This run uses the ASAP7 PDK with modified .lib files. The gates' delay, capacitance and power values were changed, so the results differ from those of the original ASAP7. The other PDK files (.lef, .gds, wire RC) are unchanged.

$ cat src/rtl/alu_md_pkg.sv
// Shared types and constants for the ALU with iterative multiply/divide.
// Operation encodings follow the RISC-V OP/OP-IMM and M-extension funct3 fields.
package alu_pkg;

  typedef enum logic [1:0] {ST_IDLE, ST_BUSY, ST_DONE} state_e;

  typedef enum logic [2:0] {
    F_ADD  = 3'b000,
    F_SLL  = 3'b001,
    F_SLT  = 3'b010,
    F_SLTU = 3'b011,
    F_XOR  = 3'b100,
    F_SR   = 3'b101,
    F_OR   = 3'b110,
    F_AND  = 3'b111
  } bfunc_e;

  typedef enum logic [2:0] {
    M_MUL    = 3'b000,
    M_MULH   = 3'b001,
    M_MULHSU = 3'b010,
    M_MULHU  = 3'b011,
    M_DIV    = 3'b100,
    M_DIVU   = 3'b101,
    M_REM    = 3'b110,
    M_REMU   = 3'b111
  } mfunc_e;

  // Wide constants, sliced to XLEN at the point of use.
  localparam logic [63:0] DIVZ_QUO = '1;
  localparam logic [63:0] OVF_REM  = '0;

endpackage

$ cat src/rtl/alu_md_if.sv
// Request/response bundle between an issuing stage and alu_md.
interface alu_md_if #(
  parameter int XLEN = 32
);
  logic            in_valid;
  logic            in_ready;
  logic [XLEN-1:0] in_a;
  logic [XLEN-1:0] in_b;
  logic [2:0]      func;
  logic            alt;
  logic            m_ext;
  logic            flush;
  logic            out_valid;
  logic            out_ready;
  logic [XLEN-1:0] result;

  modport master (
    output in_valid, in_a, in_b, func, alt, m_ext, flush, out_ready,
    input  in_ready, out_valid, result
  );

  modport slave (
    input  in_valid, in_a, in_b, func, alt, m_ext, flush, out_ready,
    output in_ready, out_valid, result
  );
endinterface

$ cat src/rtl/alu_md_seq.sv
// Iterative unit: shift-add multiplier and restoring divider on operand magnitudes,
// XLEN step cycles followed by one sign/special-case fixup cycle.
module alu_md_seq
  import alu_pkg::*;
#(
  parameter int XLEN = 32
) (
  input  logic            clk,
  input  logic            rst_n,
  input  logic            abort,
  input  logic            start,
  input  logic [XLEN-1:0] a,
  input  logic [XLEN-1:0] b,
  input  mfunc_e          op,
  output logic            done,
  output logic [XLEN-1:0] result
);
  localparam int CW = $clog2(XLEN + 2);
  localparam logic [XLEN-1:0] MINV = {1'b1, {(XLEN-1){1'b0}}};

  logic              busy;
  logic [CW-1:0]     cnt;
  mfunc_e            op_q;
  logic [2*XLEN-1:0] acc;
  logic [XLEN-1:0]   dvs, a_q, madd_op, quo, rem;
  logic              a_neg, b_neg, a_sgn, b_sgn, divz, ovf;
  logic [XLEN:0]     madd, trial, dsub;
  logic [2*XLEN-1:0] prod_s;

  assign a_sgn = (op inside {M_MULH, M_MULHSU, M_DIV, M_REM}) && a[XLEN-1];
  assign b_sgn = (op inside {M_MULH, M_DIV, M_REM}) && b[XLEN-1];

  // acc holds {partial product | remainder, multiplier | dividend->quotient}.
  assign madd_op = acc[0] ? dvs : {XLEN{1'b0}};
  assign madd    = {1'b0, acc[2*XLEN-1:XLEN]} + {1'b0, madd_op};
  assign trial   = {acc[2*XLEN-1:XLEN], acc[XLEN-1]};
  assign dsub    = trial - {1'b0, dvs};

  assign done = busy && (cnt == CW'(XLEN));

  always_ff @(posedge clk or negedge rst_n) begin
    if (!rst_n) begin
      busy  <= 1'b0;
      cnt   <= '0;
      op_q  <= M_MUL;
      acc   <= '0;
      dvs   <= '0;
      a_q   <= '0;
      a_neg <= 1'b0;
      b_neg <= 1'b0;
    end else if (abort) begin
      busy <= 1'b0;
      cnt  <= '0;
    end else if (start) begin
      busy  <= 1'b1;
      cnt   <= '0;
      op_q  <= op;
      a_q   <= a;
      a_neg <= a_sgn;
      b_neg <= b_sgn;
      dvs   <= b_sgn ? -b : b;
      acc   <= {{XLEN{1'b0}}, (a_sgn ? -a : a)};
    end else if (busy) begin
      cnt <= cnt + CW'(1);
      if (cnt == CW'(XLEN)) begin
        busy <= 1'b0;
      end else if (op_q[2]) begin
        acc <= dsub[XLEN] ? {trial[XLEN-1:0], acc[XLEN-2:0], 1'b0}
                          : {dsub[XLEN-1:0],  acc[XLEN-2:0], 1'b1};
      end else begin
        acc <= {madd, acc[XLEN-1:1]};
      end
    end
  end

  // Fixup: restore signs and apply the divide-by-zero / overflow results.
  always_comb begin
    prod_s = (a_neg ^ b_neg) ? -acc : acc;
    quo    = acc[XLEN-1:0];
    rem    = acc[2*XLEN-1:XLEN];
    divz   = (dvs == '0);
    ovf    = a_neg && b_neg && (dvs == XLEN'(1)) && (a_q == MINV);
    result = '0;
    unique case (op_q)
      M_MUL:                     result = prod_s[XLEN-1:0];
      M_MULH, M_MULHSU, M_MULHU: result = prod_s[2*XLEN-1:XLEN];
      M_DIV, M_DIVU: begin
        if (divz)     result = DIVZ_QUO[XLEN-1:0];
        else if (ovf) result = a_q;
        else          result = (a_neg ^ b_neg) ? -quo : quo;
      end
      M_REM, M_REMU: begin
        if (divz)     result = a_q;
        else if (ovf) result = OVF_REM[XLEN-1:0];
        else          result = a_neg ? -rem : rem;
      end
      default:       result = '0;
    endcase
  end

endmodule

$ cat src/rtl/alu_md.sv
// Integer ALU: single-cycle base ops plus iterative M-extension ops behind a
// valid/ready handshake with a one-entry result register.
module alu_md
  import alu_pkg::*;
#(
  parameter int XLEN = 32,
  parameter int M_EN = 1
) (
  input logic     clk,
  input logic     rst_n,
  alu_md_if.slave bus
);
  localparam int SW = $clog2(XLEN);

  state_e          state;
  logic            accept, m_op, seq_done, out_valid_q;
  logic [SW-1:0]   shamt;
  logic [XLEN-1:0] base_res, sra_res, seq_res, result_q;

  assign m_op   = (M_EN != 0) && bus.m_ext;
  // Ready in DONE only when the held result leaves on the same edge.
  assign bus.in_ready  = (state == ST_IDLE) || ((state == ST_DONE) && bus.out_ready);
  assign accept        = bus.in_valid && bus.in_ready && !bus.flush;
  assign bus.out_valid = out_valid_q;
  assign bus.result    = result_q;

  assign shamt   = bus.in_b[SW-1:0];
  assign sra_res = $signed(bus.in_a) >>> shamt;

  always_comb begin
    base_res = '0;
    unique case (bfunc_e'(bus.func))
      F_ADD:  base_res = bus.alt ? (bus.in_a - bus.in_b) : (bus.in_a + bus.in_b);
      F_SLL:  base_res = bus.in_a << shamt;
      F_SLT:  base_res = {{(XLEN-1){1'b0}}, ($signed(bus.in_a) < $signed(bus.in_b))};
      F_SLTU: base_res = {{(XLEN-1){1'b0}}, (bus.in_a < bus.in_b)};
      F_XOR:  base_res = bus.in_a ^ bus.in_b;
      F_SR:   base_res = bus.alt ? sra_res : (bus.in_a >> shamt);
      F_OR:   base_res = bus.in_a | bus.in_b;
      F_AND:  base_res = bus.in_a & bus.in_b;
      default: base_res = '0;
    endcase
  end

  always_ff @(posedge clk or negedge rst_n) begin
    if (!rst_n) begin
      state       <= ST_IDLE;
      out_valid_q <= 1'b0;
      result_q    <= '0;
    end else if (bus.flush) begin
      state       <= ST_IDLE;
      out_valid_q <= 1'b0;
      result_q    <= '0;
    end else begin
      unique case (state)
        ST_IDLE, ST_DONE: begin
          if (accept) begin
            if (m_op) begin
              state       <= ST_BUSY;
              out_valid_q <= 1'b0;
            end else begin
              state       <= ST_DONE;
              out_valid_q <= 1'b1;
              result_q    <= base_res;
            end
          end else if ((state == ST_DONE) && bus.out_ready) begin
            state       <= ST_IDLE;
            out_valid_q <= 1'b0;
          end
        end
        ST_BUSY: begin
          if (seq_done) begin
            state       <= ST_DONE;
            out_valid_q <= 1'b1;
            result_q    <= seq_res;
          end
        end
        default: state <= ST_IDLE;
      endcase
    end
  end

  alu_md_seq #(.XLEN(XLEN)) u_seq (
    .clk    (clk),
    .rst_n  (rst_n),
    .abort  (bus.flush),
    .start  (accept && m_op),
    .a      (bus.in_a),
    .b      (bus.in_b),
    .op     (mfunc_e'(bus.func)),
    .done   (seq_done),
    .result (seq_res)
  );

endmodule

$ cat src/flat_wrapper.sv
// flat-port wrapper written by rule: the top's interface ports become plain ports
module alu_md_flat import alu_pkg::*;
#(
  parameter int XLEN = 32,
  parameter int M_EN = 1
)
  (clk, rst_n, bus_in_valid, bus_in_a, bus_in_b, bus_func, bus_alt, bus_m_ext, bus_flush, bus_out_ready, bus_in_ready, bus_out_valid, bus_result);
  alu_md_if #(.XLEN(XLEN)) bus_i ();
  input logic clk;
  input logic rst_n;
  input wire logic [$bits(bus_i.in_valid)-1:0] bus_in_valid;
  input wire logic [$bits(bus_i.in_a)-1:0] bus_in_a;
  input wire logic [$bits(bus_i.in_b)-1:0] bus_in_b;
  input wire logic [$bits(bus_i.func)-1:0] bus_func;
  input wire logic [$bits(bus_i.alt)-1:0] bus_alt;
  input wire logic [$bits(bus_i.m_ext)-1:0] bus_m_ext;
  input wire logic [$bits(bus_i.flush)-1:0] bus_flush;
  input wire logic [$bits(bus_i.out_ready)-1:0] bus_out_ready;
  output wire logic [$bits(bus_i.in_ready)-1:0] bus_in_ready;
  output wire logic [$bits(bus_i.out_valid)-1:0] bus_out_valid;
  output wire logic [$bits(bus_i.result)-1:0] bus_result;
  assign bus_i.in_valid = bus_in_valid;
  assign bus_i.in_a = bus_in_a;
  assign bus_i.in_b = bus_in_b;
  assign bus_i.func = bus_func;
  assign bus_i.alt = bus_alt;
  assign bus_i.m_ext = bus_m_ext;
  assign bus_i.flush = bus_flush;
  assign bus_i.out_ready = bus_out_ready;
  assign bus_in_ready = bus_i.in_ready;
  assign bus_out_valid = bus_i.out_valid;
  assign bus_result = bus_i.result;
  alu_md #(.XLEN(XLEN), .M_EN(M_EN)) u_core (.clk(clk), .rst_n(rst_n), .bus(bus_i));
endmodule
$ cat config.mk
export PLATFORM = asap7
export DESIGN_NAME = alu_md_flat
export DESIGN_NICKNAME = d
export VERILOG_FILES = /design/src/rtl/alu_md_pkg.sv /design/src/rtl/alu_md_if.sv /design/src/rtl/alu_md_seq.sv /design/src/rtl/alu_md.sv /design/src/flat_wrapper.sv
export SDC_FILE = /design/constraint.sdc
export NUM_CORES = 1
export LEC_CHECK = 0
export BUFFER_PORTS_ARGS = -buffer_cell BUFx2_ASAP7_75t_R
export CAP_MARGIN = 20
export CORE_UTILIZATION = 49
export CORNER = TC
export CTS_CLUSTER_SIZE = 28
export DETAILED_ROUTE_END_ITERATION = 8
export PLACE_DENSITY = 0.69
export SLEW_MARGIN = 0
export SYNTH_ARGS = -nofsm -noshare
export SYNTH_HDL_FRONTEND = slang
export SYNTH_SLANG_ARGS = --single-unit
export TC_NLDM_LIB_FILES = /design/modified/asap7sc7p5t_AO_RVT_TT_nldm_211120.lib /design/modified/asap7sc7p5t_INVBUF_RVT_TT_nldm_220122.lib /design/modified/asap7sc7p5t_OA_RVT_TT_nldm_211120.lib /design/modified/asap7sc7p5t_SIMPLE_RVT_TT_nldm_211120.lib /design/modified/asap7sc7p5t_SEQ_RVT_TT_nldm_220123.lib
$ cat constraint.sdc
# times in ps, capacitances in fF
create_clock -name clk -period 730 [get_ports clk]
set_clock_uncertainty 5 [all_clocks]
set_input_delay 36.5 -clock clk [delete_from_list [all_inputs] [get_ports clk]]
set_output_delay 36.5 -clock clk [all_outputs]
set_load 10 [all_outputs]
$ cat asap7_excerpts/config.mk
# Excerpt of asap7/config.mk
# A value set with ?= is a default, which the design's own settings replace.
export DONT_USE_CELLS          = *x1p*_ASAP7* *xp*_ASAP7*
export DONT_USE_CELLS          += SDF* ICG*
export PLACE_DENSITY ?= 0.60
export MIN_ROUTING_LAYER       ?= M2
export MIN_CLK_ROUTING_LAYER   ?= M4
export MAX_ROUTING_LAYER       ?= M7
$ cat asap7_excerpts/tech.lef
# Excerpt of asap7/lef/asap7_tech_1x_201209.lef
LAYER M1
  TYPE ROUTING ;
  DIRECTION VERTICAL ;
  PITCH 0.036 ;
  WIDTH 0.018 ;
END M1
LAYER M2
  TYPE ROUTING ;
  DIRECTION HORIZONTAL ;
  WIDTH 0.018 ;
  PITCH 0.045 0.036 ;
END M2
LAYER M3
  TYPE ROUTING ;
  DIRECTION VERTICAL ;
  PITCH 0.036 ;
  WIDTH 0.018 ;
END M3
LAYER M4
  TYPE ROUTING ;
  DIRECTION HORIZONTAL ;
  PITCH 0.048 ;
  WIDTH 0.024 ;
END M4
LAYER M5
  TYPE ROUTING ;
  DIRECTION VERTICAL ;
  PITCH 0.048 ;
  WIDTH 0.024 ;
END M5
LAYER M6
  TYPE ROUTING ;
  DIRECTION HORIZONTAL ;
  PITCH 0.064 ;
  WIDTH 0.032 ;
END M6
LAYER M7
  TYPE ROUTING ;
  DIRECTION VERTICAL ;
  PITCH 0.064 ;
  WIDTH 0.032 ;
  TYPE ROUTING ;
  DIRECTION VERTICAL ;
END M7
# Excerpt of asap7/lef/asap7sc7p5t_28_R_1x_220121a.lef
SITE asap7sc7p5t
  CLASS CORE ;
  SIZE 0.054 BY 0.270 ;
END asap7sc7p5t
$ cat asap7_excerpts/setRC.tcl
# Excerpt of asap7/setRC.tcl
# kohm/um and fF/um, for estimates until the routed wires are extracted.
set_layer_rc -layer M2 -resistance 4.62311E-02 -capacitance 1.84542E-01
set_layer_rc -layer M3 -resistance 3.63251E-02 -capacitance 1.53955E-01
set_layer_rc -layer M4 -resistance 2.03083E-02 -capacitance 1.89434E-01
set_layer_rc -layer M5 -resistance 1.93005E-02 -capacitance 1.71593E-01
set_layer_rc -layer M6 -resistance 1.18619E-02 -capacitance 1.76146E-01
set_layer_rc -layer M7 -resistance 1.25311E-02 -capacitance 1.47030E-01
set_wire_rc -signal -resistance 3.23151E-02 -capacitance 1.73323E-01
set_wire_rc -clock -resistance 5.13971E-02 -capacitance 1.44549E-01
$ cat asap7_excerpts/modified/cells.lib
/* modified .lib (not the original values) */
/* Excerpt of the modified library that the flow read. It holds, for a selection of cell families,
   the type with the most instances after synthesis of run 1. It also covers part of the worst setup
   path after synthesis of run 1. Delay tables are given for some arcs of that path, cut to the rows
   and columns near its slews and loads. Where several tables fit an arc's edges, the slowest sets
   its delay; tables that set no delay on this path are left out. Further tables are examples, with
   their first few index points only. Units and nominal conditions, the same in each file, are given
   once. Other cells, attributes and tables are omitted. */
/* /design/modified/asap7sc7p5t_AO_RVT_TT_nldm_211120.lib (modified) */
library (asap7sc7p5t_AO_RVT_TT_nldm_211120) {
  delay_model : table_lookup;
  capacitive_load_unit (1,ff);
  leakage_power_unit : "1pW";
  time_unit : "1ps";
  voltage_unit : "1V";
  nom_voltage : 0.7;
  lu_table_template (delay_template_7x7_x1) {
    variable_1 : input_net_transition;
    variable_2 : total_output_net_capacitance;
  }
  power_lut_template (power_template_7x7_x1) {
    variable_1 : input_transition_time;
    variable_2 : total_output_net_capacitance;
  }
  cell (AO21x1_ASAP7_75t_R) {
    area : 0.08748;
    leakage_power () {
      value : 123.76;
    }
    pin (Y) {
      direction : output;
      function : "(A1 * A2) + (B)";
      internal_power () {
        related_pin : "B";
        when : "(!A1 * !A2)";
        rise_power (power_template_7x7_x1) {
          index_1 ("5, 10");
          index_2 ("0.72, 1.44, 2.88");
          values ( \
            "0.156662, 0.162945, 0.16809", \
            "0.150214, 0.156142, 0.161476" \
          );
        }
      }
    }
    pin (A1) {
      direction : input;
      capacitance : 0.583826;
    }
    pin (A2) {
      direction : input;
      capacitance : 0.598521;
    }
    pin (B) {
      direction : input;
      capacitance : 0.599274;
    }
  }
  cell (AO222x2_ASAP7_75t_R) {
    area : 0.17496;
    pin (Y) {
      direction : output;
      function : "(A1 * A2) + (B1 * B2) + (C1 * C2)";
      timing () {
        related_pin : "B2";
        timing_sense : positive_unate;
        timing_type : combinational;
        when : "(A1 * !A2 * B1 * C1 * !C2)";
        cell_fall (delay_template_7x7_x1) {
          index_1 ("5, 10");
          index_2 ("1.44, 2.88, 5.76");
          values ( \
            "36.7966, 40.661, 46.7208", \
            "37.976, 41.8422, 47.8719" \
          );
        }
      }
    }
    pin (A1) {
      direction : input;
      capacitance : 0.575357;
    }
    pin (A2) {
      direction : input;
      capacitance : 0.540399;
    }
    pin (B1) {
      direction : input;
      capacitance : 0.571618;
    }
    pin (B2) {
      direction : input;
      capacitance : 0.523998;
    }
    pin (C1) {
      direction : input;
      capacitance : 0.618601;
    }
    pin (C2) {
      direction : input;
      capacitance : 0.573076;
    }
  }
}
/* /design/modified/asap7sc7p5t_INVBUF_RVT_TT_nldm_220122.lib (modified) */
library (asap7sc7p5t_INVBUF_RVT_TT_nldm_211120) {
  lu_table_template (delay_template_7x7_x1) {
    variable_1 : input_net_transition;
    variable_2 : total_output_net_capacitance;
  }
  cell (BUFx2_ASAP7_75t_R) {
    area : 0.0729;
    leakage_power () {
      value : 141.883;
    }
    pin (Y) {
      direction : output;
      function : "A";
      timing () {
        related_pin : "A";
        timing_sense : positive_unate;
        timing_type : combinational;
        cell_fall (delay_template_7x7_x1) {
          index_1 ("10, 20, 40");
          index_2 ("1.44, 2.88, 5.76, 11.52, 23.04");
          values ( \
            "11.0849, 12.7736, 15.6685, 20.9917, 31.37", \
            "13.1089, 14.7505, 17.6085, 22.9879, 33.361", \
            "16.6492, 18.3819, 21.2881, 26.6329, 36.9598" \
          );
        }
      }
    }
    pin (A) {
      direction : input;
      capacitance : 0.598392;
    }
  }
  cell (INVx1_ASAP7_75t_R) {
    area : 0.04374;
    leakage_power () {
      value : 93.109;
    }
    pin (Y) {
      direction : output;
      function : "!A";
      timing () {
        related_pin : "A";
        timing_sense : negative_unate;
        timing_type : combinational;
        cell_rise (delay_template_7x7_x1) {
          index_1 ("5, 10");
          index_2 ("0.72, 1.44");
          values ( \
            "3.868, 5.5111", \
            "4.87164, 6.5049" \
          );
        }
      }
    }
    pin (A) {
      direction : input;
      capacitance : 0.725316;
    }
  }
}
/* /design/modified/asap7sc7p5t_OA_RVT_TT_nldm_211120.lib (modified) */
library (asap7sc7p5t_OA_RVT_TT_nldm_211120) {
  lu_table_template (delay_template_7x7_x1) {
    variable_1 : input_net_transition;
    variable_2 : total_output_net_capacitance;
  }
  cell (OA21x2_ASAP7_75t_R) {
    area : 0.10206;
    leakage_power () {
      value : 302.297;
    }
    pin (Y) {
      direction : output;
      function : "(A1 * B) + (A2 * B)";
      timing () {
        related_pin : "A1";
        timing_sense : positive_unate;
        timing_type : combinational;
        cell_fall (delay_template_7x7_x1) {
          index_1 ("10, 20");
          index_2 ("2.88, 5.76");
          values ( \
            "25.1624, 30.2175", \
            "27.3795, 32.4378" \
          );
        }
      }
    }
    pin (A1) {
      direction : input;
      capacitance : 0.515856;
    }
    pin (A2) {
      direction : input;
      capacitance : 0.543949;
    }
    pin (B) {
      direction : input;
      capacitance : 0.532568;
    }
  }
}
/* /design/modified/asap7sc7p5t_SIMPLE_RVT_TT_nldm_211120.lib (modified) */
library (asap7sc7p5t_SIMPLE_RVT_TT_nldm_211120) {
  lu_table_template (delay_template_7x7_x1) {
    variable_1 : input_net_transition;
    variable_2 : total_output_net_capacitance;
  }
  power_lut_template (power_template_7x7_x1) {
    variable_1 : input_transition_time;
    variable_2 : total_output_net_capacitance;
  }
  cell (AND2x2_ASAP7_75t_R) {
    area : 0.08748;
    leakage_power () {
      value : 164.765;
    }
    pin (Y) {
      direction : output;
      function : "(A * B)";
      timing () {
        related_pin : "A";
        timing_sense : positive_unate;
        timing_type : combinational;
        cell_rise (delay_template_7x7_x1) {
          index_1 ("5, 10");
          index_2 ("1.44, 2.88");
          values ( \
            "17.267, 20.451", \
            "18.3433, 21.5178" \
          );
        }
      }
    }
    pin (A) {
      direction : input;
      capacitance : 0.536492;
    }
    pin (B) {
      direction : input;
      capacitance : 0.584217;
    }
  }
  cell (FAx1_ASAP7_75t_R) {
    area : 0.20412;
    pin (CON) {
      direction : output;
      function : "(!A * !B) + (!A * !CI) + (!B * !CI)";
      timing () {
        related_pin : "CI";
        timing_sense : negative_unate;
        timing_type : combinational;
        when : "(!A * B)";
        cell_rise (delay_template_7x7_x1) {
          index_1 ("20, 40");
          index_2 ("1.44, 2.88, 5.76");
          values ( \
            "14.2016, 19.7949, 30.9646", \
            "17.4361, 23.0321, 34.1312" \
          );
        }
      }
    }
    pin (SN) {
      direction : output;
      function : "(A * B * !CI) + (A * !B * CI) + (!A * B * CI) + (!A * !B * !CI)";
    }
    pin (A) {
      direction : input;
      capacitance : 2.13754;
    }
    pin (B) {
      direction : input;
      capacitance : 2.33615;
    }
    pin (CI) {
      direction : input;
      capacitance : 1.74852;
    }
  }
  cell (MAJx2_ASAP7_75t_R) {
    area : 0.13122;
    leakage_power () {
      value : 259.566;
    }
    pin (Y) {
      direction : output;
      function : "(A * B) + (A * C) + (B * C)";
    }
    pin (A) {
      direction : input;
      capacitance : 0.699213;
    }
    pin (B) {
      direction : input;
      capacitance : 1.31942;
    }
    pin (C) {
      direction : input;
      capacitance : 1.12204;
    }
  }
  cell (NAND2x1_ASAP7_75t_R) {
    area : 0.08748;
    leakage_power () {
      value : 124.08;
    }
    pin (Y) {
      direction : output;
      function : "(!A) + (!B)";
      timing () {
        related_pin : "A";
        timing_sense : negative_unate;
        timing_type : combinational;
        cell_rise (delay_template_7x7_x1) {
          index_1 ("5, 10, 20");
          index_2 ("0.72, 1.44, 2.88");
          values ( \
            "6.01872, 7.73795, 11.0912", \
            "7.01365, 8.78932, 12.1314", \
            "9.13541, 10.8776, 14.2611" \
          );
        }
      }
    }
    pin (A) {
      direction : input;
      capacitance : 1.0991;
    }
    pin (B) {
      direction : input;
      capacitance : 1.09927;
    }
  }
  cell (NOR2x1_ASAP7_75t_R) {
    area : 0.08748;
    leakage_power () {
      value : 152.637;
    }
    pin (Y) {
      direction : output;
      function : "(!A * !B)";
      timing () {
        related_pin : "A";
        timing_sense : negative_unate;
        timing_type : combinational;
        cell_rise (delay_template_7x7_x1) {
          index_1 ("5, 10, 20");
          index_2 ("0.72, 1.44");
          values ( \
            "8.64141, 11.2537", \
            "10.0414, 12.6743", \
            "12.2642, 15.1939" \
          );
        }
      }
    }
    pin (A) {
      direction : input;
      capacitance : 1.00136;
    }
    pin (B) {
      direction : input;
      capacitance : 1.01718;
    }
  }
  cell (OR3x1_ASAP7_75t_R) {
    area : 0.08748;
    leakage_power () {
      value : 137.313;
    }
    pin (Y) {
      direction : output;
      function : "(A) + (B) + (C)";
    }
    pin (A) {
      direction : input;
      capacitance : 0.579679;
    }
    pin (B) {
      direction : input;
      capacitance : 0.542001;
    }
    pin (C) {
      direction : input;
      capacitance : 0.542281;
    }
  }
  cell (OR4x1_ASAP7_75t_R) {
    area : 0.10206;
    pin (Y) {
      direction : output;
      function : "(A) + (B) + (C) + (D)";
      timing () {
        related_pin : "D";
        timing_sense : positive_unate;
        timing_type : combinational;
        cell_fall (delay_template_7x7_x1) {
          index_1 ("5, 10, 20");
          index_2 ("0.72, 1.44");
          values ( \
            "34.4736, 38.3001", \
            "35.4235, 39.2382", \
            "37.1761, 41.0104" \
          );
        }
      }
    }
    pin (A) {
      direction : input;
      capacitance : 0.584252;
    }
    pin (B) {
      direction : input;
      capacitance : 0.540818;
    }
    pin (C) {
      direction : input;
      capacitance : 0.536821;
    }
    pin (D) {
      direction : input;
      capacitance : 0.555887;
    }
  }
  cell (TIEHIx1_ASAP7_75t_R) {
    area : 0.04374;
    leakage_power () {
      value : 1.0522;
    }
    pin (H) {
      direction : output;
      function : "1";
    }
  }
  cell (XNOR2x2_ASAP7_75t_R) {
    area : 0.16038;
    leakage_power () {
      value : 255.46;
    }
    pin (Y) {
      direction : output;
      function : "(A * B) + (!A * !B)";
      timing () {
        related_pin : "B";
        timing_sense : positive_unate;
        timing_type : combinational;
        when : "A";
        cell_fall (delay_template_7x7_x1) {
          index_1 ("10, 20");
          index_2 ("1.44, 2.88, 5.76");
          values ( \
            "13.9705, 15.8175, 18.8394", \
            "15.2091, 17.0593, 20.0795" \
          );
        }
      }
      internal_power () {
        related_pin : "B";
        when : "!A";
        rise_power (power_template_7x7_x1) {
          index_1 ("5, 10");
          index_2 ("1.44, 2.88, 5.76");
          values ( \
            "0.568042, 0.577134, 0.586068", \
            "0.563449, 0.572164, 0.580771" \
          );
        }
      }
    }
    pin (A) {
      direction : input;
      capacitance : 1.05047;
    }
    pin (B) {
      direction : input;
      capacitance : 1.01558;
    }
  }
}
/* /design/modified/asap7sc7p5t_SEQ_RVT_TT_nldm_220123.lib (modified) */
library (asap7sc7p5t_SEQ_RVT_TT_nldm_220123) {
  lu_table_template (delay_template_7x7) {
    variable_1 : input_net_transition;
    variable_2 : total_output_net_capacitance;
  }
  power_lut_template (passive_power_template_7x1) {
    variable_1 : input_transition_time;
  }
  cell (DFFASRHQNx1_ASAP7_75t_R) {
    area : 0.37908;
    leakage_power () {
      value : 279.898;
    }
    pin (QN) {
      direction : output;
      function : "IQN";
      timing () {
        related_pin : "CLK";
        timing_sense : non_unate;
        timing_type : rising_edge;
        cell_fall (delay_template_7x7) {
          index_1 ("5, 10");
          index_2 ("0.72, 1.44");
          values ( \
            "38.1909, 42.4371", \
            "39.4403, 43.6963" \
          );
        }
      }
    }
    pin (CLK) {
      direction : input;
      capacitance : 0.564737;
      internal_power () {
        when : "(!D * !RESETN * !SETN * !QN)";
        rise_power (passive_power_template_7x1) {
          index_1 ("5, 10, 20");
          values ( \
            "0.275024, 0.272031, 0.267005" \
          );
        }
      }
    }
    pin (D) {
      direction : input;
      capacitance : 0.685248;
    }
    pin (RESETN) {
      direction : input;
      capacitance : 0.902544;
    }
    pin (SETN) {
      direction : input;
      capacitance : 1.31693;
    }
    ff (IQN,IQNN) {
      clear : "!SETN";
      clocked_on : "CLK";
      next_state : "!D";
      preset : "!RESETN";
    }
  }
}
# results with the modified .lib
Word-level counts from Yosys, hierarchy flattened

Cells that the tools add are included.

Register bits: 175
Logic and storage cells: 128
Bits of input ports: 74
Output and inout port bits: 34

Add/sub/neg operators: 10
Reduce and logical (&&, ||, !) cells: 30
Bitwise operators: 5
Eq/ne operators: 24
Shifts and indexed selects: 3
$lt $le $gt $ge: 2
Muxes and demuxes: 43

Operators with widths:

| cell                   | count |
|---|---|
| $mux W32               | 15 |
| $mux W64               | 6 |
| $pmux W32 S8           | 1 |
| $neg A32 Y32           | 4 |
| $pmux W32 S4           | 1 |
| $lt A32 B32 Y1         | 2 |
| $neg A64 Y64           | 1 |
| $pmux W32 S2           | 1 |
| $add A32 B32 Y33       | 1 |
| $sub A33 B32 Y33       | 1 |
| $add A32 B32 Y32       | 1 |
| $and A32 B32 Y32       | 1 |
| $eq A32 B1 Y1 const B  | 1 |
| $eq A32 B32 Y1 const B | 1 |
| $logic_not A32 Y1      | 1 |
| $or A32 B32 Y32        | 1 |
| $shl A32 B5 Y32        | 1 |
| $shr A32 B5 Y32        | 1 |
| $sshr A32 B5 Y32       | 1 |
| $sub A32 B32 Y32       | 1 |
| $xor A32 B32 Y32       | 1 |
| $eq A3 B3 Y1 const B   | 8 |
| $mux W6                | 3 |
| $eq A3 B2 Y1 const B   | 4 |
| 28 further kinds       | 58 |

Longest topological paths before layout

Gate-level depths: netlist of run 1.

Depth after elaboration: 9
Mapped depth: 22
Depth with buffers taken out: 18

By module

Synthesis of run 1 repeated with hierarchy kept, for this count alone.

Cell total of the unflattened synthesis: 3775
Area, all modules: 436.452 µm²

By module, submodules not included:

| module     | seq. area each (µm²) | times used | area each (µm²) | cells an instance |
|---|---|---|---|---|
| alu_md_seq | 53.071               | 1          | 258.970         | 2099 |
| alu_md     | 13.268               | 1          | 177.482         | 1676 |

Least setup slack after synthesis of run 1

OpenSTA, ideal clock, no wires.

Path kind: flip-flop to flip-flop
Start point: register u_core.u_seq.acc[0]
End point: register u_core.u_seq.acc[62]
Arrival: 539.8 ps
Clock period less this slack: 551.1 ps
Path buffers: 8
Cell stages (with the launch flop): 23
Setup time: 6.3 ps
Slack: 178.9 ps
Data required time: 718.7 ps
Cell sequence: DFFASRHQNx1 > BUFx2 > BUFx2 > BUFx2 > BUFx2 > BUFx2 > BUFx2 > BUFx2 > BUFx2 > OR3x1 > FAx1 > FAx1 > AOI221x1 > AO221x1 > AOI22x1 > OA22x2 > OA21x2 > OA31x2 > OA22x2 > OR4x1 > OA211x2 > XNOR2x2 > AO222x2

Longest elaborated chain between the ends: 6

Ends and longest elaborated chain:

| item                     | line             | source |
|---|---|---|
| start: declaration       | alu_md_seq.sv:24 | `logic [2*XLEN-1:0] acc;` |
| start signal: assignment | alu_md_seq.sv:62 | `acc <= {{XLEN{1'b0}}, (a_sgn ? -a : a)};` |
| start signal: assignment | alu_md_seq.sv:68 | `acc <= dsub[XLEN] ? {trial[XLEN-1:0], acc[XLEN-2:0], 1'b0}` |
| start signal: assignment | alu_md_seq.sv:71 | `acc <= {madd, acc[XLEN-1:1]};` |
| $mux W32                 | alu_md_seq.sv:34 | `assign madd_op = acc[0] ? dvs : {XLEN{1'b0}};` |
| $add A32 B32 Y33         | alu_md_seq.sv:35 | `assign madd = {1'b0, acc[2*XLEN-1:XLEN]} + {1'b0, madd_op};` |
| $mux W64                 | alu_md_seq.sv:67 | `end else if (op_q[2]) begin` |
| $mux W64                 | alu_md_seq.sv:65 | `if (cnt == CW'(XLEN)) begin` |
| $mux W64                 | alu_md_seq.sv:63 | `end else if (busy) begin` |
| $mux W64                 | alu_md_seq.sv:54 | `end else if (start) begin` |

Every way passes these cells. The select of a mux whose other input is x is not followed.
A chain may end at the register's enable or synchronous reset.

Final worst setup path of run 1

Start point: input port bus_in_b[2]
End point: register u_core.u_seq.dvs[31]

Longest elaborated chain between the ends: 2

Ends and longest elaborated chain:

| item                   | line               | source |
|---|---|---|
| start: declaration     | flat_wrapper.sv:13 | `input wire logic [$bits(bus_i.in_b)-1:0] bus_in_b;` |
| $neg A32 Y32           | alu_md_seq.sv:61   | `dvs <= b_sgn ? -b : b;` |
| $mux W32               | alu_md_seq.sv:61   |  |
| end signal: assignment | alu_md_seq.sv:61   |  |
| end: declaration       | alu_md_seq.sv:25   | `logic [XLEN-1:0] dvs, a_q, madd_op, quo, rem;` |

Every way passes these cells.

Use of the excerpt's cells after synthesis of run 1

Instances and area:

| library cell                  | count | area (µm²) |
|---|---|---|
| AO21x1                        | 472   | 41.291 |
| BUFx2                         | 310   | 22.599 |
| AND2x2                        | 301   | 26.331 |
| XNOR2x2                       | 294   | 47.152 |
| INVx1                         | 239   | 10.454 |
| OA21x2                        | 216   | 22.045 |
| NAND2x1                       | 205   | 17.933 |
| NOR2x1                        | 193   | 16.884 |
| DFFASRHQNx1                   | 175   | 66.339 |
| OR3x1                         | 104   | 9.098 |
| MAJx2                         | 90    | 11.810 |
| OR4x1                         | 29    | 2.960 |
| AO222x2                       | 11    | 1.925 |
| FAx1                          | 8     | 1.633 |
| TIEHIx1                       | 1     | 0.044 |
| types not in the excerpt (26) | 943   | 113.257 |
| all cells                     | 3591  | 411.754 |

Cell delays on the worst setup path before layout of run 1

OpenSTA, ideal clock, no wires.

Path kind: flip-flop to flip-flop
Launch clock arrival: 0.0 ps

Arcs:

| library cell | timing arc | transitions | slew at the input (ps) | fanout | load capacitance (fF) | arc delay (ps) | arrival at the output (ps) |
|---|---|---|---|---|---|---|---|
| DFFASRHQNx1  | CLK->QN    | rise->fall  | 0.0                    | 1      | 0.60                  | 36.2           | 36.2 |
| BUFx2        | A->Y       | fall->fall  | 14.7                   | 9      | 4.63                  | 15.4           | 51.7 |
| BUFx2        | A->Y       | fall->fall  | 11.0                   | 10     | 9.35                  | 19.2           | 70.9 |
| BUFx2        | A->Y       | fall->fall  | 19.5                   | 10     | 7.42                  | 19.1           | 89.9 |
| BUFx2        | A->Y       | fall->fall  | 16.0                   | 10     | 6.84                  | 17.8           | 107.8 |
| BUFx2        | A->Y       | fall->fall  | 15.0                   | 10     | 8.47                  | 19.1           | 126.9 |
| BUFx2        | A->Y       | fall->fall  | 17.9                   | 10     | 7.76                  | 19.1           | 146.0 |
| BUFx2        | A->Y       | fall->fall  | 16.6                   | 10     | 6.41                  | 17.6           | 163.5 |
| BUFx2        | A->Y       | fall->fall  | 14.2                   | 10     | 8.61                  | 19.1           | 182.7 |
| OR3x1        | B->Y       | fall->fall  | 18.1                   | 2      | 2.32                  | 35.5           | 218.1 |
| FAx1         | CI->CON    | fall->rise  | 21.2                   | 4      | 3.44                  | 22.1           | 240.3 |
| FAx1         | CI->CON    | rise->fall  | 39.9                   | 4      | 3.95                  | 21.7           | 262.0 |
| AOI221x1     | B1->Y      | fall->rise  | 31.1                   | 1      | 0.46                  | 14.8           | 276.9 |
| AO221x1      | A2->Y      | rise->rise  | 17.4                   | 2      | 1.93                  | 30.3           | 307.2 |
| AOI22x1      | B1->Y      | rise->fall  | 20.6                   | 2      | 1.41                  | 12.9           | 320.1 |
| OA22x2       | B2->Y      | fall->fall  | 16.7                   | 3      | 2.59                  | 28.7           | 348.8 |
| OA21x2       | A1->Y      | fall->fall  | 14.0                   | 4      | 2.91                  | 26.1           | 374.8 |
| OA31x2       | A2->Y      | fall->fall  | 14.3                   | 2      | 1.41                  | 23.0           | 397.8 |
| OA22x2       | B2->Y      | fall->fall  | 11.7                   | 4      | 2.51                  | 27.1           | 424.9 |
| OR4x1        | D->Y       | fall->fall  | 13.7                   | 1      | 0.37                  | 34.2           | 459.1 |
| OA211x2      | C->Y       | fall->fall  | 10.8                   | 1      | 0.90                  | 32.9           | 492.1 |
| XNOR2x2      | B->Y       | fall->fall  | 12.1                   | 1      | 0.52                  | 13.1           | 505.1 |
| AO222x2      | B2->Y      | fall->fall  | 4.5                    | 1      | 0.68                  | 34.7           | 539.8 |

Arrival: 539.8 ps
Data required time: 718.7 ps
Slack: 178.9 ps

# results with the modified .lib
==> summary.md, run 1 <==
| Metric | Value |
|---|---|
| Outcome | `finished clean` |
| RSZ-0062 raised after global routing | `false` |
| P_leak | `392.0 nW` |
| Post-synth top flop | `DFFASRHQNx1` |
| Routed M2 length | `4.254 mm` |
| FF-to-FF Start | `u_core.u_seq.acc[0]$_DFFE_PN0P_` |
| Tot GR Track Use | `0.1634` |
| Post-synth top area share | `0.1611` |
| Cells after Synth | `3591` |
| Slew HR | `0.3518` |
| Place WS | `162.1 ps` |
| Synth Register Bits | `175` |
| Worst-path fanout max | `19` |
| Crit path setup slack, layout | `~200 ps` |
| Post-Syn Area per Cell | `0.1147 sq um` |
| Worst Path Arrival | `~550 ps` |
| Adder-Cell Fraction of Synth Area | `0.03265` |
| Postcts setup bufs | `0` |
| Asr flop ratio synth | `1.000` |
| Clock sinks | `around 180` |
| DRT iter0 DRCs | `1050` |
| List of most frequent post-synthesis cells | `AO21x1 (472), BUFx2 (310), AND2x2 (301)` |
| Ranking of synthesized cells by area | `DFFASRHQNx1 (16%), XNOR2x2 (11%), AO21x1 (10%), AND2x2 (6.4%), BUFx2 (5.5%)` |
| Final hold viol count | `0` |
| Post-synthesis xor/xnor area fraction | `0.1336` |
| DP HPWL | `slightly above 10 mm` |
| CP Capture Type | `register` |
| Distinct cells, synth | `41` |
| Clock slew at reported path FFs | `a little over 9 ps` |
| Die extent in x | `30.99 microns` |
| Largest area contributor in the netlist | `DFFASRHQNx1` |
| Ys Warns | `1` |
| Antenna Cells | `0` |
| Least-Margin Pin Slew | `a little over 200 ps` |
| Die height | `30.99 microns` |
| # DRC | `0` |
| Pwr dens | `8185 nW/um^2` |
| Fmax | `1.885 GHz` |
| Worst r2r path cells | `11` |
| Root Buffer | `BUFx8` |
| Via count | `36.52k` |
| VDD IR max | `between 2 and 3 mV` |
| Skew-Pair Late Insertion Delay | `49 ps` |
| WL M4 | `2.137 mm` |
| Via density | `9.389` |
| Per-cell routed wire length | `3.493 microns` |
| GRT Residual Overflow | `0` |
| Worst setup path endpoint | `u_core.u_seq.dvs[31]$_DFFE_PN0P_` |
| Sequential fraction of the synthesis area | `0.1611` |
| Setup-failing EPs final | `0` |
| Syn-to-layout area delta | `2.578%` |
| Most frequent cell after synthesis | `AO21x1` |
| H-tree levels | `4` |
| Simple-Gate Fraction of Synth Area | `0.2591` |
| Final worst path period share | `0.7267` |
| Wire length on M3 | `around 6.6 mm` |
| Longest Clk Path Bufs | `2` |
| Final GP Congestion | `0.6771` |
| Max cap viols | `0` |
| HP Class | `primary input to asynchronous set/reset pin` |
| FF-to-FF End | `u_core.u_seq.acc[62]$_DFFE_PN0P_` |
| Number of global-route vias before repair | `30.25k` |
| Largest family of logic cells by synthesized area | `compound AO/OA/AOI/OAI gates` |
| Max layer used | `M7` |
| IO Pins | `108` |
| Core box area | `836.2 sq um` |
| DRT antenna net count | `0` |
| Req. time, crit path | `~750 ps` |
| 1st-pass router iterations | `5` |
| Final Net Count | `~3.7k` |
| Largest net degree at the start of global routing | `131` |
| Min Tclk post-route | `530.5 ps` |
| Max Slew Vio Count | `0` |
| Initial cell density of the core | `0.4924` |
| Total CTS buffers | `17` |
| Synth Cell Area | `411.8 sq um` |
| Fin Setup TNS | `0 ps` |
| First-pass GRT wire length | `approximately 19 mm` |
| Critical path class | `primary input to register` |
| Port bufs | `between 100 and 150` |
| Die area | `960.3 sq um` |
| CP Launch Type | `primary input` |
| FP Rows | `about 110` |
| FF-to-FF setup slack | `about 210 ps` |
| Crit path launch | `bus_in_b[2]` |
| CTS tree | `done` |
| Share of layout cells above drive strength 1 | `0.3808` |
| Total detailed-routing wirelength | `13.59 mm` |
| Post-synthesis compound-gate area fraction | `0.3332` |
[how the worst min path moves through the flow]
stage                       from                                to  slack (ps)
global placement           rst_n  u_core.u_seq.dvs[22]$_DFFE_PN0P_          44
detailed placement         rst_n  u_core.u_seq.dvs[22]$_DFFE_PN0P_          44
floorplan                  rst_n  u_core.bus.out_valid$_DFFE_PN0P_          16
finish                     rst_n  u_core.u_seq.acc[26]$_DFFE_PN0P_          10
CTS                 bus_in_b[20]  u_core.u_seq.dvs[20]$_DFFE_PN0P_           3
global route               rst_n  u_core.u_seq.acc[27]$_DFFE_PN0P_          10
[report_power, final]
part / switching, mW / leakage, nW / internal [mW]
clock network: 0.149 / 11.4 / 0.246
logic: 1.01 / 352 / 1.41
registers: 0.259 / 28.6 / 0.382
total: 1.41 / 392 / 2.04
[stage by stage]
stage	hold WS (ps)	utilization	cells	instance area, sq um	total power, mW
global placement	44.15	0.4959	3852	414.6	3.008
finish	10.37	0.5051	3889	422.4	3.457
floorplan	16.05	-	3765	419.4	2.818
global route	9.621	0.5051	3889	422.4	3.530
detailed placement	43.57	0.4960	3853	414.8	3.015
CTS	3.217	0.5046	3888	421.9	3.416
[cells in the final DEF (no fill, tap or decap), types with 6 or more instances in the layout]
cell and n:
AND4x1 64, OA22x2 16, AOI22x1 14, NOR2x1 193
OR4x1 29, BUFx3 19, AO221x1 80, AND5x1 23
AO21x1 471, BUFx2 110, FAx1 8, BUFx16f 16
AND3x1 166, XNOR2x2 294, XOR2x2 49, INVx1 239
TIEHIx1 175, AO31x2 6, OAI22x1 34, AND2x2 301
NAND2x1 205, AO32x1 60, OR2x2 71, OA31x2 9
AO211x2 7, OAI21x1 67, MAJx2 90, DFFASRHQNx1 175
OA211x2 133, AOI211x1 16, OR3x1 104, AO22x1 18
OR5x1 22, AO222x2 11, OA21x2 216, AOI21x1 69
[logic make-up after synthesis]
| family | Yosys count |
|---|---|
| compound gates | 1241 |
| simple gates | 1184 |
| buf+inv | 549 |
| xor+xnor | 343 |
| flops | 175 |
| fa+ha+maj | 98 |
| other cells | 1 |
[flip-flops by register name (all words and copies together) (netlist names)]
register and flops:
u_core.bus.result 32, u_core.u_seq.b_neg 1, u_core.u_seq.busy 1, u_core.state 2, u_core.u_seq.a_neg 1, u_core.u_seq.cnt 6, u_core.bus.out_valid 1, u_core.u_seq.op_q 3
u_core.u_seq.a_q 32, u_core.u_seq.acc 64, u_core.u_seq.dvs 32
[worst max-delay path: stages]
cell and delay [ps]:
BUFx2 21, OR4x1 65, OR5x1 66, OR3x1 46, OR4x1 51, OR4x1 50, OR5x1 54, OR3x1 40
OR5x1 50, OA22x2 24, OR3x1 30, OAI21x1 8
[timing repair]
item,CTS,global route
hold buffers,3,0
endpoints found under the setup margin,0,0
gates resized for setup,0,0
hold endpoints to repair,39,0
[layer usage]
layer	global-route usage	vias up
M4	0.05463	346
M5	0.04792	4
M7	0.0009809	-
M2	0.3594	20084
M6	0.0009035	2
M3	0.3337	3475
M1	-	12604
[area by class of cell]
cell class              count  area, sq um
flip-flops and latches    175        66.34
tie cells                 175        7.655
fillers                  4705        413.8
multi-input cells        2866        312.3
clock inverters            11        1.210
clock buffers              21        5.730
inverters                 239        10.45
well taps                 268        7.815
repair buffers            134        10.83
Power figures use the tool's default switching activity.
==> run 2: changes to the inputs <==
--- a/config.mk
+++ b/config.mk
@@ -11,7 +11,7 @@
 export CORNER = TC
 export CTS_CLUSTER_SIZE = 28
 export DETAILED_ROUTE_END_ITERATION = 8
-export PLACE_DENSITY = 0.69
+export PLACE_DENSITY = 0.71
 export SLEW_MARGIN = 0
 export SYNTH_ARGS = -nofsm -noshare
 export SYNTH_HDL_FRONTEND = slang
==> constraint.sdc (replaced) <==
# times in ps, capacitances in fF
create_clock -name clk -period 436 [get_ports clk]
set_clock_uncertainty 5 [all_clocks]
set_input_delay 21.8 -clock clk [delete_from_list [all_inputs] [get_ports clk]]
set_output_delay 21.8 -clock clk [all_outputs]
set_load 10 [all_outputs]
# results with the modified .lib
==> run 2 against run 1 <==
The flow now finishes with violations (negative setup slack). Sequential power increased by 34%. Combinational power increased by 86%. Worst setup slack got worse by 210 ps. Register-to-register slack got worse by 200 ps. Via count increased by 2.3%. Cell area increased by 4.3%. Sequential cell count unchanged. Sequential share of layout area decreased by 0.65 points. Clock power increased by 79%. First-iteration DRC count increased by 9.2%.
==> summary.md, run 2 (same netlist as run 1, synthesis figures left out) <==
| Metric | Value |
|---|---|
| Outcome | `complete, but fails checks` |
| Failing checks | `negative setup slack` |
| Most frequent cells in the layout | `AO21x1 (470), AND2x2 (301), XNOR2x2 (294), INVx1 (239), OA21x2 (216)` |
| Min Tclk post-route | `about 440 ps` |
| CP Capture Type | `register` |
| FP Rows | `107` |
| Worst hold stages | `4` |
| Max Slew Vio Count | `0` |
| Least-Margin Pin Slew | `254.5 ps` |
| Number of global-route vias before repair | `31.30k` |
| Largest net degree at the start of global routing | `~110` |
| Slowest cell on crit path | `AND4x1` |
| Syn-to-layout area delta | `7.008%` |
| Most common cell after layout, fill and taps aside | `AO21x1` |
| Worst-path fanout max | `105` |
| Core box area | `836.2 sq um` |
| Via count | `between 30k and 40k` |
| Root Buffer | `BUFx8` |
| Tot GR Track Use | `0.1666` |
| GRT Residual Overflow | `0` |
| Routed M2 length | `4.085 mm` |
| Slew HR | `0.2048` |
| Critical-path cell list | `BUFx2 -> BUFx3 -> BUFx10 -> NAND2x2 -> INVx1 -> FAx1 -> OR2x2 -> AO221x1 -> AO32x1 -> AO21x2 -> AND4x1 -> OA31x2 -> AO21x1 -> AO32x1 -> XOR2x2 -> AND4x1 -> AO221x1` |
| Port bufs | `~110` |
| Dpl cells | `4011` |
| IO Pins | `108` |
| # DRC | `0` |
| WL M4 | `~2.3 mm` |
| FF-to-FF Start | `u_core.u_seq.acc[0]$_DFFE_PN0P_` |
| Worst Hold Slack | `0.7666 ps` |
| Skew-Pair Late Insertion Delay | `slightly below 60 ps` |
| Crit path setup slack, layout | `-5.613 ps` |
| Placed Instance Area | `429.1 sq um` |
| Pwr dens | `approximately 14000 nW/um^2` |
| 1st-pass router iterations | `5` |
| Die height | `30.99 microns` |
| DRT antenna net count | `0` |
| FF-to-FF setup slack | `between 7 and 8 ps` |
| P_leak | `around 420 nW` |
| Final core occ | `0.5269` |
| Total detailed-routing wirelength | `13.74 mm` |
| H-tree levels | `4` |
| Final hold viol count | `0` |
| Initial cell density of the core | `0.4924` |
| Total CTS buffers | `17` |
| Worst r2r path cells | `13` |
| DRT iter0 DRCs | `1147` |
| Worst setup path endpoint | `u_core.bus.result[28]$_DFFE_PN0P_` |
| Longest Clk Path Bufs | `2` |
| Worst Path Arrival | `471 ps` |
| Fmax | `2.264 GHz` |
| Max stage delay on crit path | `32 ps` |
| Design Area, Final | `440.6 sq um` |
| FF-to-FF End | `u_core.u_seq.acc[62]$_DFFE_PN0P_` |
| Req. time, crit path | `approximately 460 ps` |
| Max reg flops | `64` |
| Die extent in x | `30.99 microns` |
| Via density | `about 9.2` |
| CTS tree | `done` |
| First-pass GRT wire length | `19.44 mm` |
| Max cap viols | `0` |
| Final worst path period share | `1.013` |
| Share of layout cells above drive strength 1 | `0.4119` |
| Crit path launch | `bus_in_b[0]` |
| Setup-failing EPs final | `1` |
| Postcts setup bufs | `0` |
| Critical path class | `primary input to register` |
| Place WS | `-11.26 ps` |
| CP Launch Type | `primary input` |
| Top reg by flops | `u_core.u_seq.acc` |
| Die area | `960.3 sq um` |
| Antenna Cells | `0` |
| DP HPWL | `roughly 11 mm` |
| HP Class | `primary input to register` |
| Final Net Count | `3878` |
| Clock slew at reported path FFs | `11 ps` |
| Per-cell routed wire length | `3.370 microns` |
| VDD IR max | `5.762 mV` |
| Wire length on M3 | `slightly below 7 mm` |
| Non-Filler Instances | `slightly above 4k` |
| Final GP Congestion | `0.6746` |
| Clock sinks | `175` |
run 2: changes by cell type in the layout (fill, tap and decap cells not counted), sizes merged:
cell and delta:
CKINVDC +8, BUF +184, INV -4
run 2: routing by layer:
layer	global-route usage	up-vias	part of all wire
M1	-	12981	-
M2	0.3568	20393	0.30
M3	0.3452	3588	0.49
M4	0.06155	376	0.17
M5	0.04809	15	0.043
M6	0	0	0.0011
M7	0	-	0
run 2: power by group:
part / total [mW] / leakage, nW / internal, mW / switching, mW
logic: 4.51 / 376 / 2.56 / 1.95
clock network: 0.707 / 13.6 / 0.410 / 0.297
registers: 0.859 / 28.6 / 0.638 / 0.221
total: 6.08 / 418 / 3.61 / 2.47
run 2: critical path: cells and delay by family:
kind	cells	cell delay (ps)
compound gates	7	177
simple gates	4	109
buf+inv	4	51
xor+xnor	1	13
fa+ha+maj	1	21
run 2: timing repair:
item / 4_1_cts / 5_1_grt
hold endpoints to repair: 50 / 11
setup endpoints to repair: 0 / 4
gates resized for setup: 0 / 2
hold buffers: 29 / 5
run 2: worst min-delay path by stage:
stage / start / to / slack, ps
detailed placement: rst_n / u_core.u_seq.acc[22]$_DFFE_PN0P_ / 24
finish: bus_in_a[22] / u_core.u_seq.acc[22]$_DFFE_PN0P_ / 0.8
global route: bus_in_a[25] / u_core.u_seq.acc[25]$_DFFE_PN0P_ / 0.03
floorplan: rst_n / u_core.bus.out_valid$_DFFE_PN0P_ / 1
global placement: u_core.u_seq.dvs[29]$_DFFE_PN0P_ / u_core.u_seq.dvs[29]$_DFFE_PN0P_ / 44
CTS: bus_func[0] / u_core.u_seq.op_q[0]$_DFFE_PN0P_ / 0.02
run 2: per-stage QoR:
stage / setup TNS, ps / power (mW)
3_5_place_dp: -18.76 / 5.290
3_3_place_gp: -12.78 / 5.277
5_1_grt: -4.087 / 6.202
4_1_cts: 0 / 6.013
2_1_floorplan: -154.4 / 4.775
6_report: -5.613 / 6.078
run 2: cell type report:
class / instances / area [sq um]
repair buffers: 322 / 27.00
multi-input cells: 2866 / 312.4
tie cells: 175 / 7.655
fillers: 4622 / 395.6
clock buffers: 17 / 5.307
inverters: 239 / 10.45
well taps: 268 / 7.815
clock inverters: 15 / 3.630
flip-flops and latches: 175 / 66.34
==> run 3: changes to the inputs <==
--- a/config.mk
+++ b/config.mk
@@ -7,11 +7,14 @@
 export LEC_CHECK = 0
 export BUFFER_PORTS_ARGS = -buffer_cell BUFx2_ASAP7_75t_R
 export CAP_MARGIN = 20
+export CORE_ASPECT_RATIO = 0.75
 export CORE_UTILIZATION = 49
 export CORNER = TC
 export CTS_CLUSTER_SIZE = 28
 export DETAILED_ROUTE_END_ITERATION = 8
+export HOLD_SLACK_MARGIN = 3.0
 export PLACE_DENSITY = 0.71
+export SKIP_CTS_REPAIR_TIMING = 1
 export SLEW_MARGIN = 0
 export SYNTH_ARGS = -nofsm -noshare
 export SYNTH_HDL_FRONTEND = slang
# results with the modified .lib
==> run 3 against run 2 <==
The flow still finishes with violations (negative setup slack). Cell area shrank 0.68%. Utilization is essentially flat. Sequential cell count unchanged. Worst setup slack got worse by 17 ps. Combinational power grew 1%. Wire length rose by 3.8%. Sequential share of layout area increased by 0.10 points. Clock-buffer cell count is 3 higher. Critical endpoint is now u_core.u_seq.acc[62]$_DFFE_PN0P_. Highest routed layer is now M7.
==> summary.md, run 3 (same netlist as run 1, synthesis figures left out) <==
| Metric | Value |
|---|---|
| Outcome | `complete, but fails checks` |
| Failing checks | `negative setup slack` |
| Clock slew at reported path FFs | `~10 ps` |
| Tot GR Track Use | `0.1713` |
| Total detailed-routing wirelength | `roughly 14 mm` |
| Via density | `between 9 and 10` |
| DP HPWL | `11.00 mm` |
| Place WS | `-14.29 ps` |
| Most frequent cells in the layout | `AO21x1 (471), AND2x2 (301), XNOR2x2 (294), INVx1 (239), OA21x2 (216)` |
| FP Rows | `between 90 and 100` |
| GRT Residual Overflow | `0` |
| DRT iter0 DRCs | `1266` |
| Largest net degree at the start of global routing | `106` |
| Clk pwr share | `0.107` |
| Number of global-route vias before repair | `30.60k` |
| Final GP Congestion | `0.7067` |
| Syn-to-layout area delta | `6.285%` |
| DRT antenna net count | `0` |
| First-pass GRT wire length | `between 15 and 20 mm` |
| Pwr dens | `13850 nW/um^2` |
| Seq pwr share | `0.141` |
| 1st-pass router iterations | `4` |
| H-tree levels | `4` |
| Least-Margin Pin Slew | `306.6 ps` |
| Max reg flops | `64` |
| Antenna Cells | `0` |
| Design Area, Final | `between 400 and 500 sq um` |
| Max Slew Vio Count | `0` |
| Total CTS buffers | `17` |
| Top reg by flops | `u_core.u_seq.acc` |
| Via count | `38.69k` |
| CTS tree | `done` |
| Core box area | `roughly 830 sq um` |
| IO Pins | `roughly 110` |
| Non-Filler Instances | `4041` |
| Port bufs | `107` |
| Worst-path fanout max | `62` |
| Gate power share | `0.752` |
| Per-cell routed wire length | `3.530 microns` |
| Skew-Pair Late Insertion Delay | `51 ps` |
| Root Buffer | `BUFx8` |
| VDD IR max | `6.817 mV` |
| Switching part of the total power | `0.4017` |
| Fmax | `2.180 GHz` |
| CP Capture Type | `register` |
| Min Tclk post-route | `458.6 ps` |
| Die area | `between 900 and 1000 sq um` |
| Placed Instance Area | `428.9 sq um` |
| Clock sinks | `175` |
| Most common cell after layout, fill and taps aside | `AO21x1` |
| Dpl cells | `between 3k and 4k` |
| Critical path class | `register to register` |
| Final hold viol count | `0` |
| Net Sw Power | `2.435 mW` |
| Req. time, crit path | `472 ps` |
| Final Net Count | `3881` |
| Final worst path period share | `1.052` |
| Share of layout cells above drive strength 1 | `0.4115` |
| P_leak | `417.7 nW` |
| Crit path setup slack, layout | `-22.64 ps` |
| Slew HR | `0.04188` |
| Worst Path Arrival | `495 ps` |
| Longest Clk Path Bufs | `2` |
| Max cap viols | `0` |
| HP Class | `primary input to register` |
| Fin Setup TNS | `-29.94 ps` |
| CP Launch Type | `register` |
| Die height | `roughly 27 microns` |
| Initial cell density of the core | `0.4959` |
| Die extent in x | `35.47 microns` |
| # DRC | `0` |
| P_int | `around 3.6 mW` |
| Setup-failing EPs final | `3` |
## run 3: path summary, 6_finish.rpt
check	startpoint	end	slack (ps)	depth (start not counted)
setup / recovery	u_core.u_seq.acc[0]$_DFFE_PN0P_	u_core.u_seq.acc[62]$_DFFE_PN0P_	-23	12
hold / removal	bus_in_valid	u_core.state[1]$_DFFE_PN0P_	6	4
setup reg to reg	u_core.u_seq.acc[0]$_DFFE_PN0P_	u_core.u_seq.acc[62]$_DFFE_PN0P_	-23	12
hold reg to reg	u_core.bus.result[21]$_DFFE_PN0P_	u_core.bus.result[21]$_DFFE_PN0P_	39	1
max in group asynchronous	rst_n	u_core.bus.result[28]$_DFFE_PN0P_	345	6
min in group asynchronous	rst_n	u_core.u_seq.acc[38]$_DFFE_PN0P_	8	5
## run 3: layout make-up
class / instances / area [sq um]
Sequential cell: 175 / 66.34
Fill cell: 4520 / 392.7
Multi-Input combinational cell: 2866 / 312.3
Inverter: 239 / 10.45
Tap cell: 231 / 6.736
Clock inverter: 10 / 0.8165
Tie cell: 175 / 7.655
Clock buffer: 20 / 5.526
Timing Repair Buffer: 325 / 27.77
## run 3: layer usage
layer	part of all wire	track usage	routed length, microns
M2	0.33	0.4254	4723
M7	0.000070	0	1
M6	0.0099	0.01250	141
M5	0.017	0.02089	240
M4	0.25	0.1196	3507
M3	0.40	0.2763	5650
## run 3: through the flow
| stage | hold WS (ps) | total power [mW] | utilization |
|---|---|---|---|
| after detailed placement | 21.40 | 5.292 | 0.5165 |
| after global routing | 3.444 | 6.179 | 0.5271 |
| after global placement | 22.27 | 5.278 | 0.5165 |
| final | 5.818 | 6.062 | 0.5271 |
| after floorplan | 1.351 | 4.775 | - |
| after CTS | -30.29 | 5.948 | 0.5242 |
## run 3: power by group through the flow
stage	combinational [mW]	clock (mW)	sequential, mW
after CTS	4.45	0.648	0.846
after global routing	4.66	0.665	0.858
after detailed placement	4.44	0	0.849
final	4.56	0.648	0.853
after global placement	4.43	0	0.850
after floorplan	3.99	0	0.784
## run 3: worst max-delay path, cell delays in order, from the launching register on
cell,delay [ps]
DFFASRHQNx1,44
BUFx3,15
BUFx16f,13
OR5x1,63
AO33x2,41
OR2x2,25
OA221x2,27
OA31x2,28
OA22x2,29
OR4x1,36
OA211x2,34
XNOR2x2,13
AO222x2,34
